$ cat config.mk
export PLATFORM = ihp-sg13g2
export DESIGN_NAME = multicycle_sequencer_flat
export DESIGN_NICKNAME = d
export VERILOG_FILES = /design/src/rtl/multicycle_sequencer_pkg.sv /design/src/rtl/multicycle_sequencer_if.sv /design/src/rtl/multicycle_sequencer_inst_class_decoder.sv /design/src/rtl/multicycle_sequencer.sv /design/src/flat_wrapper.sv
export SDC_FILE = /design/constraint.sdc
export NUM_CORES = 1
export LEC_CHECK = 0
export CAP_MARGIN = 20
export CORE_AREA = 18 18 81 84
export CTS_CLUSTER_DIAMETER = 120
export DETAILED_ROUTE_END_ITERATION = 16
export DIE_AREA = 0 0 99 102
export DONT_BUFFER_PORTS = 1
export SETUP_SLACK_MARGIN = 0.4
export SLEW_MARGIN = 20
export SYNTH_ARGS = -nofsm -noshare
export SYNTH_HDL_FRONTEND = slang
export SYNTH_SLANG_ARGS = --single-unit
$ cat constraint.sdc
create_clock -name clk -period 1.6 [get_ports clk]
set_clock_uncertainty 0.2 [all_clocks]
set_input_delay 0.32 -clock clk [delete_from_list [all_inputs] [get_ports clk]]
set_output_delay 0.32 -clock clk [all_outputs]
set_load 0.02 [all_outputs]
$ cat src/rtl/multicycle_sequencer_pkg.sv
// Shared ISA, state and ALU-control definitions for the multi-cycle sequencer.
package multicycle_sequencer_pkg;

    localparam int WORD_SIZE = 16;
    localparam int OP_SIZE   = 4;
    localparam int FUNC_SIZE = 6;

    localparam logic [OP_SIZE-1:0] OP_BNE   = 4'd0;
    localparam logic [OP_SIZE-1:0] OP_BEQ   = 4'd1;
    localparam logic [OP_SIZE-1:0] OP_BGZ   = 4'd2;
    localparam logic [OP_SIZE-1:0] OP_BLZ   = 4'd3;
    localparam logic [OP_SIZE-1:0] OP_ADI   = 4'd4;
    localparam logic [OP_SIZE-1:0] OP_ORI   = 4'd5;
    localparam logic [OP_SIZE-1:0] OP_LHI   = 4'd6;
    localparam logic [OP_SIZE-1:0] OP_LWD   = 4'd7;
    localparam logic [OP_SIZE-1:0] OP_SWD   = 4'd8;
    localparam logic [OP_SIZE-1:0] OP_JMP   = 4'd9;
    localparam logic [OP_SIZE-1:0] OP_JAL   = 4'd10;
    localparam logic [OP_SIZE-1:0] OP_RTYPE = 4'd15;

    localparam logic [FUNC_SIZE-1:0] FN_ADD = 6'd0;
    localparam logic [FUNC_SIZE-1:0] FN_SUB = 6'd1;
    localparam logic [FUNC_SIZE-1:0] FN_AND = 6'd2;
    localparam logic [FUNC_SIZE-1:0] FN_ORR = 6'd3;
    localparam logic [FUNC_SIZE-1:0] FN_NOT = 6'd4;
    localparam logic [FUNC_SIZE-1:0] FN_TCP = 6'd5;
    localparam logic [FUNC_SIZE-1:0] FN_ALS = 6'd6;
    localparam logic [FUNC_SIZE-1:0] FN_ARS = 6'd7;
    localparam logic [FUNC_SIZE-1:0] FN_JPR = 6'd25;
    localparam logic [FUNC_SIZE-1:0] FN_JRL = 6'd26;
    localparam logic [FUNC_SIZE-1:0] FN_WWD = 6'd28;
    localparam logic [FUNC_SIZE-1:0] FN_HLT = 6'd29;

    localparam logic [3:0] ALU_ADD = 4'b0000;
    localparam logic [3:0] ALU_SUB = 4'b0001;
    localparam logic [3:0] ALU_AND = 4'b1101;
    localparam logic [3:0] ALU_OR  = 4'b1110;
    localparam logic [3:0] ALU_NOT = 4'b1100;
    localparam logic [3:0] ALU_ALS = 4'b0101;
    localparam logic [3:0] ALU_ARS = 4'b0100;
    localparam logic [3:0] ALU_LHI = 4'b1010;

    typedef enum logic [2:0] {
        S_IF   = 3'd0,
        S_ID   = 3'd1,
        S_EX   = 3'd2,
        S_MEM  = 3'd3,
        S_WB   = 3'd4,
        S_HALT = 3'd5
    } state_t;

    typedef struct packed {
        logic is_rtype;
        logic is_branch;
        logic is_jump;
        logic is_link;
        logic is_load;
        logic is_store;
        logic is_imm;
        logic is_wwd;
        logic is_hlt;
    } inst_class_t;

    // TCP shares the NOT encoding; the carry-in distinguishes it.
    function automatic logic [3:0] rtype_alu_op(input logic [FUNC_SIZE-1:0] fn);
        logic [3:0] op;
        case (fn)
            FN_ADD:         op = ALU_ADD;
            FN_SUB:         op = ALU_SUB;
            FN_AND:         op = ALU_AND;
            FN_ORR:         op = ALU_OR;
            FN_NOT, FN_TCP: op = ALU_NOT;
            FN_ALS:         op = ALU_ALS;
            FN_ARS:         op = ALU_ARS;
            default:        op = ALU_ADD;
        endcase
        return op;
    endfunction

endpackage

$ cat src/rtl/multicycle_sequencer_if.sv
// Instruction, memory handshake and datapath control bundle of the sequencer.
interface multicycle_sequencer_if;
    import multicycle_sequencer_pkg::*;

    logic [WORD_SIZE-1:0] inst;
    logic                 mem_ready;
    logic                 bcond;
    logic                 mem_read;
    logic                 mem_write;
    logic                 IorD;
    logic                 IRWrite;
    logic                 PVSWriteEn;
    logic [1:0]           PCSource;
    logic                 RegWrite;
    logic [1:0]           RegDst;
    logic                 MemtoReg;
    logic [1:0]           ALUSrcA;
    logic [1:0]           ALUSrcB;
    logic [3:0]           ALUOp;
    logic                 carry;
    logic                 out_en;
    logic                 is_halted;

    modport master (
        input  inst, mem_ready, bcond,
        output mem_read, mem_write, IorD, IRWrite, PVSWriteEn, PCSource,
               RegWrite, RegDst, MemtoReg, ALUSrcA, ALUSrcB, ALUOp,
               carry, out_en, is_halted
    );

    modport slave (
        output inst, mem_ready, bcond,
        input  mem_read, mem_write, IorD, IRWrite, PVSWriteEn, PCSource,
               RegWrite, RegDst, MemtoReg, ALUSrcA, ALUSrcB, ALUOp,
               carry, out_en, is_halted
    );

endinterface

$ cat src/rtl/multicycle_sequencer_inst_class_decoder.sv
// Combinational instruction classifier; unknown opcodes/funcs yield an all-zero class (NOP).
module inst_class_decoder
    import multicycle_sequencer_pkg::*;
(
    input  logic [WORD_SIZE-1:0] inst,
    output inst_class_t          cls
);

    logic [OP_SIZE-1:0]   op_s;
    logic [FUNC_SIZE-1:0] fn_s;
    logic                 unused_inst_bits_s;

    assign op_s               = inst[15:12];
    assign fn_s               = inst[5:0];
    assign unused_inst_bits_s = ^inst[11:6];

    // Classify by opcode, then by func for the R-type group
    always_comb begin
        cls = '0;
        case (op_s)
            OP_BNE, OP_BEQ, OP_BGZ, OP_BLZ: cls.is_branch = 1'b1;
            OP_ADI, OP_ORI, OP_LHI:         cls.is_imm    = 1'b1;
            OP_LWD:                         cls.is_load   = 1'b1;
            OP_SWD:                         cls.is_store  = 1'b1;
            OP_JMP:                         cls.is_jump   = 1'b1;
            OP_JAL:                         cls.is_link   = 1'b1;
            OP_RTYPE: begin
                case (fn_s)
                    FN_ADD, FN_SUB, FN_AND, FN_ORR,
                    FN_NOT, FN_TCP, FN_ALS, FN_ARS: cls.is_rtype = 1'b1;
                    FN_JPR:  cls.is_jump = 1'b1;
                    FN_JRL:  cls.is_link = 1'b1;
                    FN_WWD:  cls.is_wwd  = 1'b1;
                    FN_HLT:  cls.is_hlt  = 1'b1;
                    default: cls = '0;
                endcase
            end
            default: cls = '0;
        endcase
    end

endmodule

$ cat src/rtl/multicycle_sequencer.sv
// IF/ID/EX/MEM/WB/HALT control FSM for a 16-bit multi-cycle datapath.
// Optional INST_COUNT_EN adds a retired-instruction counter output num_inst.
module multicycle_sequencer
    import multicycle_sequencer_pkg::*;
(
    input  logic                  clk,
    input  logic                  reset_n,
    multicycle_sequencer_if.master bus
`ifdef INST_COUNT_EN
    ,
    output logic [WORD_SIZE-1:0]  num_inst
`endif
);

    state_t               state_q;
    state_t               state_d;
    inst_class_t          cls_s;
    logic [OP_SIZE-1:0]   op_s;
    logic [FUNC_SIZE-1:0] fn_s;
    logic                 reg_target_s;

    assign op_s         = bus.inst[15:12];
    assign fn_s         = bus.inst[5:0];
    assign reg_target_s = (op_s == OP_RTYPE);

    inst_class_decoder u_decoder (
        .inst (bus.inst),
        .cls  (cls_s)
    );

    // Next-state selection
    always_comb begin
        state_d = state_q;
        case (state_q)
            S_IF: begin
                if (bus.mem_ready) state_d = S_ID;
                else               state_d = S_IF;
            end
            S_ID: begin
                if (cls_s.is_hlt)       state_d = S_HALT;
                else if (cls_s.is_jump) state_d = S_IF;
                else if (cls_s.is_link) state_d = S_WB;
                else if (cls_s.is_rtype || cls_s.is_branch || cls_s.is_imm ||
                         cls_s.is_load  || cls_s.is_store  || cls_s.is_wwd)
                                        state_d = S_EX;
                else                    state_d = S_IF;
            end
            S_EX: begin
                if (cls_s.is_load || cls_s.is_store)     state_d = S_MEM;
                else if (cls_s.is_rtype || cls_s.is_imm) state_d = S_WB;
                else                                     state_d = S_IF;
            end
            S_MEM: begin
                if (!bus.mem_ready)     state_d = S_MEM;
                else if (cls_s.is_load) state_d = S_WB;
                else                    state_d = S_IF;
            end
            S_WB:    state_d = S_IF;
            S_HALT:  state_d = S_HALT;
            default: state_d = S_IF;
        endcase
    end

    // State register with synchronous active-low reset
    always_ff @(posedge clk) begin
        if (!reset_n) state_q <= S_IF;
        else          state_q <= state_d;
    end

    // Control outputs decoded from state and instruction; forced low during reset
    always_comb begin
        bus.mem_read   = 1'b0;
        bus.mem_write  = 1'b0;
        bus.IorD       = 1'b0;
        bus.IRWrite    = 1'b0;
        bus.PVSWriteEn = 1'b0;
        bus.PCSource   = 2'd0;
        bus.RegWrite   = 1'b0;
        bus.RegDst     = 2'd0;
        bus.MemtoReg   = 1'b0;
        bus.ALUSrcA    = 2'd0;
        bus.ALUSrcB    = 2'd0;
        bus.ALUOp      = ALU_ADD;
        bus.carry      = 1'b0;
        bus.out_en     = 1'b0;
        bus.is_halted  = 1'b0;
        if (!reset_n) begin
            bus.is_halted = 1'b0;
        end else begin
            case (state_q)
                S_IF: begin
                    bus.mem_read   = 1'b1;
                    bus.ALUSrcB    = 2'd1;
                    bus.IRWrite    = bus.mem_ready;
                    bus.PVSWriteEn = bus.mem_ready;
                end
                S_ID: begin
                    bus.ALUSrcB = 2'd2;
                    if (cls_s.is_jump || cls_s.is_link) begin
                        bus.PVSWriteEn = 1'b1;
                        bus.PCSource   = reg_target_s ? 2'd3 : 2'd2;
                    end else begin
                        bus.PVSWriteEn = 1'b0;
                    end
                end
                S_EX: begin
                    if (cls_s.is_rtype) begin
                        bus.ALUSrcA = 2'd1;
                        bus.ALUOp   = rtype_alu_op(fn_s);
                        bus.carry   = (fn_s == FN_TCP);
                    end else if (cls_s.is_imm) begin
                        bus.ALUSrcA = 2'd1;
                        case (op_s)
                            OP_ORI: begin
                                bus.ALUSrcB = 2'd3;
                                bus.ALUOp   = ALU_OR;
                            end
                            OP_LHI: begin
                                bus.ALUSrcB = 2'd3;
                                bus.ALUOp   = ALU_LHI;
                            end
                            default: bus.ALUSrcB = 2'd2;
                        endcase
                    end else if (cls_s.is_load || cls_s.is_store) begin
                        bus.ALUSrcA = 2'd1;
                        bus.ALUSrcB = 2'd2;
                    end else if (cls_s.is_branch) begin
                        bus.ALUSrcA    = 2'd1;
                        bus.ALUOp      = ALU_SUB;
                        bus.PVSWriteEn = bus.bcond;
                        bus.PCSource   = 2'd1;
                    end else if (cls_s.is_wwd) begin
                        bus.ALUSrcA = 2'd1;
                        bus.out_en  = 1'b1;
                    end else begin
                        bus.out_en = 1'b0;
                    end
                end
                S_MEM: begin
                    bus.IorD      = 1'b1;
                    bus.mem_read  = cls_s.is_load;
                    bus.mem_write = cls_s.is_store;
                end
                S_WB: begin
                    bus.RegWrite = 1'b1;
                    bus.MemtoReg = cls_s.is_load;
                    if (cls_s.is_link)       bus.RegDst = 2'd2;
                    else if (cls_s.is_rtype) bus.RegDst = 2'd1;
                    else                     bus.RegDst = 2'd0;
                end
                S_HALT:  bus.is_halted = 1'b1;
                default: bus.is_halted = 1'b0;
            endcase
        end
    end

`ifdef INST_COUNT_EN
    logic [WORD_SIZE-1:0] num_inst_q;
    logic [WORD_SIZE-1:0] num_inst_d;
    logic                 retire_s;

    // An instruction retires on returning to IF from an execution state, or on entering HALT
    always_comb begin
        retire_s = ((state_d == S_IF) && (state_q != S_IF) && (state_q != S_HALT)) ||
                   ((state_d == S_HALT) && (state_q != S_HALT));
        if (retire_s) num_inst_d = num_inst_q + 16'd1;
        else          num_inst_d = num_inst_q;
    end

    // Retired-instruction counter register
    always_ff @(posedge clk) begin
        if (!reset_n) num_inst_q <= '0;
        else          num_inst_q <= num_inst_d;
    end

    assign num_inst = reset_n ? num_inst_q : '0;
`endif

endmodule

$ cat src/flat_wrapper.sv
// flat-port wrapper written by rule: the top's interface ports become plain ports
module multicycle_sequencer_flat import multicycle_sequencer_pkg::*;
  (clk, reset_n, bus_inst, bus_mem_ready, bus_bcond, bus_mem_read, bus_mem_write, bus_IorD, bus_IRWrite, bus_PVSWriteEn, bus_PCSource, bus_RegWrite, bus_RegDst, bus_MemtoReg, bus_ALUSrcA, bus_ALUSrcB, bus_ALUOp, bus_carry, bus_out_en, bus_is_halted);
  multicycle_sequencer_if bus_i ();
  input  logic clk;
  input  logic reset_n;
  input wire logic [$bits(bus_i.inst)-1:0] bus_inst;
  input wire logic [$bits(bus_i.mem_ready)-1:0] bus_mem_ready;
  input wire logic [$bits(bus_i.bcond)-1:0] bus_bcond;
  output wire logic [$bits(bus_i.mem_read)-1:0] bus_mem_read;
  output wire logic [$bits(bus_i.mem_write)-1:0] bus_mem_write;
  output wire logic [$bits(bus_i.IorD)-1:0] bus_IorD;
  output wire logic [$bits(bus_i.IRWrite)-1:0] bus_IRWrite;
  output wire logic [$bits(bus_i.PVSWriteEn)-1:0] bus_PVSWriteEn;
  output wire logic [$bits(bus_i.PCSource)-1:0] bus_PCSource;
  output wire logic [$bits(bus_i.RegWrite)-1:0] bus_RegWrite;
  output wire logic [$bits(bus_i.RegDst)-1:0] bus_RegDst;
  output wire logic [$bits(bus_i.MemtoReg)-1:0] bus_MemtoReg;
  output wire logic [$bits(bus_i.ALUSrcA)-1:0] bus_ALUSrcA;
  output wire logic [$bits(bus_i.ALUSrcB)-1:0] bus_ALUSrcB;
  output wire logic [$bits(bus_i.ALUOp)-1:0] bus_ALUOp;
  output wire logic [$bits(bus_i.carry)-1:0] bus_carry;
  output wire logic [$bits(bus_i.out_en)-1:0] bus_out_en;
  output wire logic [$bits(bus_i.is_halted)-1:0] bus_is_halted;
  assign bus_i.inst = bus_inst;
  assign bus_i.mem_ready = bus_mem_ready;
  assign bus_i.bcond = bus_bcond;
  assign bus_mem_read = bus_i.mem_read;
  assign bus_mem_write = bus_i.mem_write;
  assign bus_IorD = bus_i.IorD;
  assign bus_IRWrite = bus_i.IRWrite;
  assign bus_PVSWriteEn = bus_i.PVSWriteEn;
  assign bus_PCSource = bus_i.PCSource;
  assign bus_RegWrite = bus_i.RegWrite;
  assign bus_RegDst = bus_i.RegDst;
  assign bus_MemtoReg = bus_i.MemtoReg;
  assign bus_ALUSrcA = bus_i.ALUSrcA;
  assign bus_ALUSrcB = bus_i.ALUSrcB;
  assign bus_ALUOp = bus_i.ALUOp;
  assign bus_carry = bus_i.carry;
  assign bus_out_en = bus_i.out_en;
  assign bus_is_halted = bus_i.is_halted;
  multicycle_sequencer u_core (.clk(clk), .reset_n(reset_n), .bus(bus_i));
endmodule
==> impl_metrics.toml <==
[outcome]
outcome = "finished, final reports clean"

[worst_setup_path]
r2r_start = "u_core.state_q[2]"
path_delay_family = "buffers and inverters"
start_kind = "flop"
cp.depth = 13
path_cells = "buf_1, buf_8, nor2b_2, and2_1, buf_1, buf_1, buf_1, buf_1, buf_1, buf_1, buf_1, nand3b_1, o21ai_1"
cp-end-kind = "flop"
critPathMaxStageDelay_ps = 190
crit_buf_inv = 9
worst-r2r-cell-count = 13
crit_top_cell = "buf_1"
worstSetupStartpoint = "u_core.state_q[2]"
worstSetupPathType = "flop to flop"
critPathArrivalTime_ps = 1380
cp.required_ps = 1390
path_max_fanout = 5
slowest_stage = "dfrbpq_2"

[sta]
whs_ps = 119.1
hold_viol_final = 0
drv_fanout = 0
tns_ps = 0
maxSlewViolCount = 0
timing.fmax_mhz = 630.0
min_period_ps = 1587
period_share_pct = 99.20
rsz0062_at_grt = "yes"
setup_viol = 0
worst_pin_slew_ps = 259.3
max_slew_margin_pct = 89.66

[synthesis]
synth_cell_types = 28
synth.yosys.seq_area_share_pct = 13.73
ys.flop_type = "dfrbpq_1"
synth_area_per_cell_um2 = 10.92
ys_ff_latch = 3
ys_warn_count = 1
synthCells = 98
synth_area_um2 = 1070

[global_routing]
gr-total-overflow = 0
first_global_vias = 812
grtUsageTotal_pct = 4.777
grt_max_degree = 9
grt_pass1_wl_um = 5320
antenna_found_initial = 0

[pwr]
ir_drop_uv = 593.3
p_total_mw = 0.2685
leakagePower_nw = 157.1
p_per_area_nw_per_um2 = 161.7

[layout]
reg_top3 = "u_core.state_q x3"
diodes = 0
largest_register = "u_core.state_q"
finalNonFillerCells = 152
final_core_util_pct = 41.40
area_growth_pct = 55.09
final_cell_mix = "buf_1 (30), buf_2 (19), o21ai_1 (11), a21oi_1 (6)"
fill_cells = 255
largest_reg_flops = 3
final_net_count = 173
regArea_um2 = 152.4
mostFrequentLayoutCell = "buf_1"
drive_gt1_share_pct = 32.89
multi_input_area_um2 = 965.3

[floorplan]
num_rows = 17
dieArea_um2 = 10100
die_w_um = 99
fp.dieH_um = 102
tap_cells = 0
core_um2 = 4010
start_util_pct = 26.70
io-pin-count = 42

[drt]
ant_nets = 0
drt_iter0_drc = 82
firstDrtPassIters = 4
vias = 960
drc = 0
viasPerCell = 6.316
wire_per_inst_um = 25.93
totalWireLength_um = 3942

[placed_design]
dpl.hpwl_um = 2780
place_congestion = 0.4678
post-place-cells = 115
port_buffers = 0

[clocking]
cts_root_buf = "buf_2"
cts_tree = "built"
cts.hold.buffers_added = 0
insertion_delay_ps = 140
clk_pin_slew_worst_paths_ps = 30
clock_path_buffers = 2
cts_sinks = 3
cts_made_buffers = 3
htreeDepth = 1

[job]
cap_viol_max_count = 0

[worst_hold_path]
whs_path_depth = 2
hold_class = "input port to flop"
hp-start = "reset_n"
==> cell usage after synthesis (all sizes together), types with 2 or more instances <==
library cell	count	area share, %
or2	3	2.5
buf	2	1.4
nand3	4	3.4
a221oi	2	2.7
nor2b	6	5.1
nand2	6	4.1
a21o	3	3.6
nand3b	4	4.7
and2	6	5.1
nor2	10	7.1
and4	2	2.7
nand4	4	4.1
nand2b	4	3.4
dfrbpq	3	14
and3	4	4.7
inv	4	2.0
a21oi	8	6.8
or4	2	2.9
o21ai	11	9.3
nor4	4	4.1
==> logic make-up after synthesis <==
family	after synthesis	share of synthesized area, %
DFF	3	13.73
other	2	1.356
AOI/OAI and AO/OA	24	22.37
and+or+nand+nor	60	54.75
muxes	1	1.695
xor gates and xnor gates	2	2.712
buffers and inverters	6	3.390
==> report_power, final <==
group	switching (mW)	internal [mW]
logic	0.0520	0.0433
registers	0.00238	0.107
clock network	0.0253	0.0384
total	0.0797	0.189
==> per-stage QoR <==
| stage | setup slack [ps] | instance area [um^2] |
|---|---|---|
| 2_1_floorplan | 33.76 | 1136 |
| 3_3_place_gp | 38.15 | 1263 |
| 3_5_place_dp | 4.506 | 1263 |
| 4_1_cts | 52.16 | 1444 |
| 5_1_grt | -65.24 | 1660 |
| 6_report | 12.80 | 1660 |
==> final cells by class <==
| cell class | instances | share of cell area, % |
|---|---|---|
| multi-input combinational | 87 | 58.14 |
| timing repair buffer | 50 | 27.54 |
| sequential | 3 | 9.180 |
| tie | 4 | 1.749 |
| clock buffer | 3 | 1.639 |
| inverter | 4 | 1.421 |
| clock inverter | 1 | 0.3279 |
==> metal layers <==
metal   global-route usage (%)  vias up  routed length (um)
Metal5                       0        -                   0
Metal4                  0.3291        0                 274
Metal3                   6.317       61                1481
Metal2                   13.21      438                2186
Metal1                       -      461                   -
==> worst reg2reg max path, stage delays in order, from the launching register on <==
cell	delay (ps)
dfrbpq_2	190
buf_1	90
buf_8	90
nor2b_2	90
and2_1	120
buf_1	70
buf_1	70
buf_1	80
buf_1	70
buf_1	70
buf_1	60
buf_1	70
nand3b_1	110
o21ai_1	80
==> final timing paths <==
check,to,slack (ps)
setup / recovery,u_core.state_q[1],10
hold / removal,u_core.state_q[0],120
setup reg to reg,u_core.state_q[1],10
hold reg to reg,u_core.state_q[1],280
==> repair_timing <==
action	in CTS	in global routing
gates resized for setup	8	15
setup buffers	16	17
setup endpoints to repair	21	22
pin swaps	8	10
gates cloned	0	0
No activity file was read; power rests on OpenSTA's default activity.
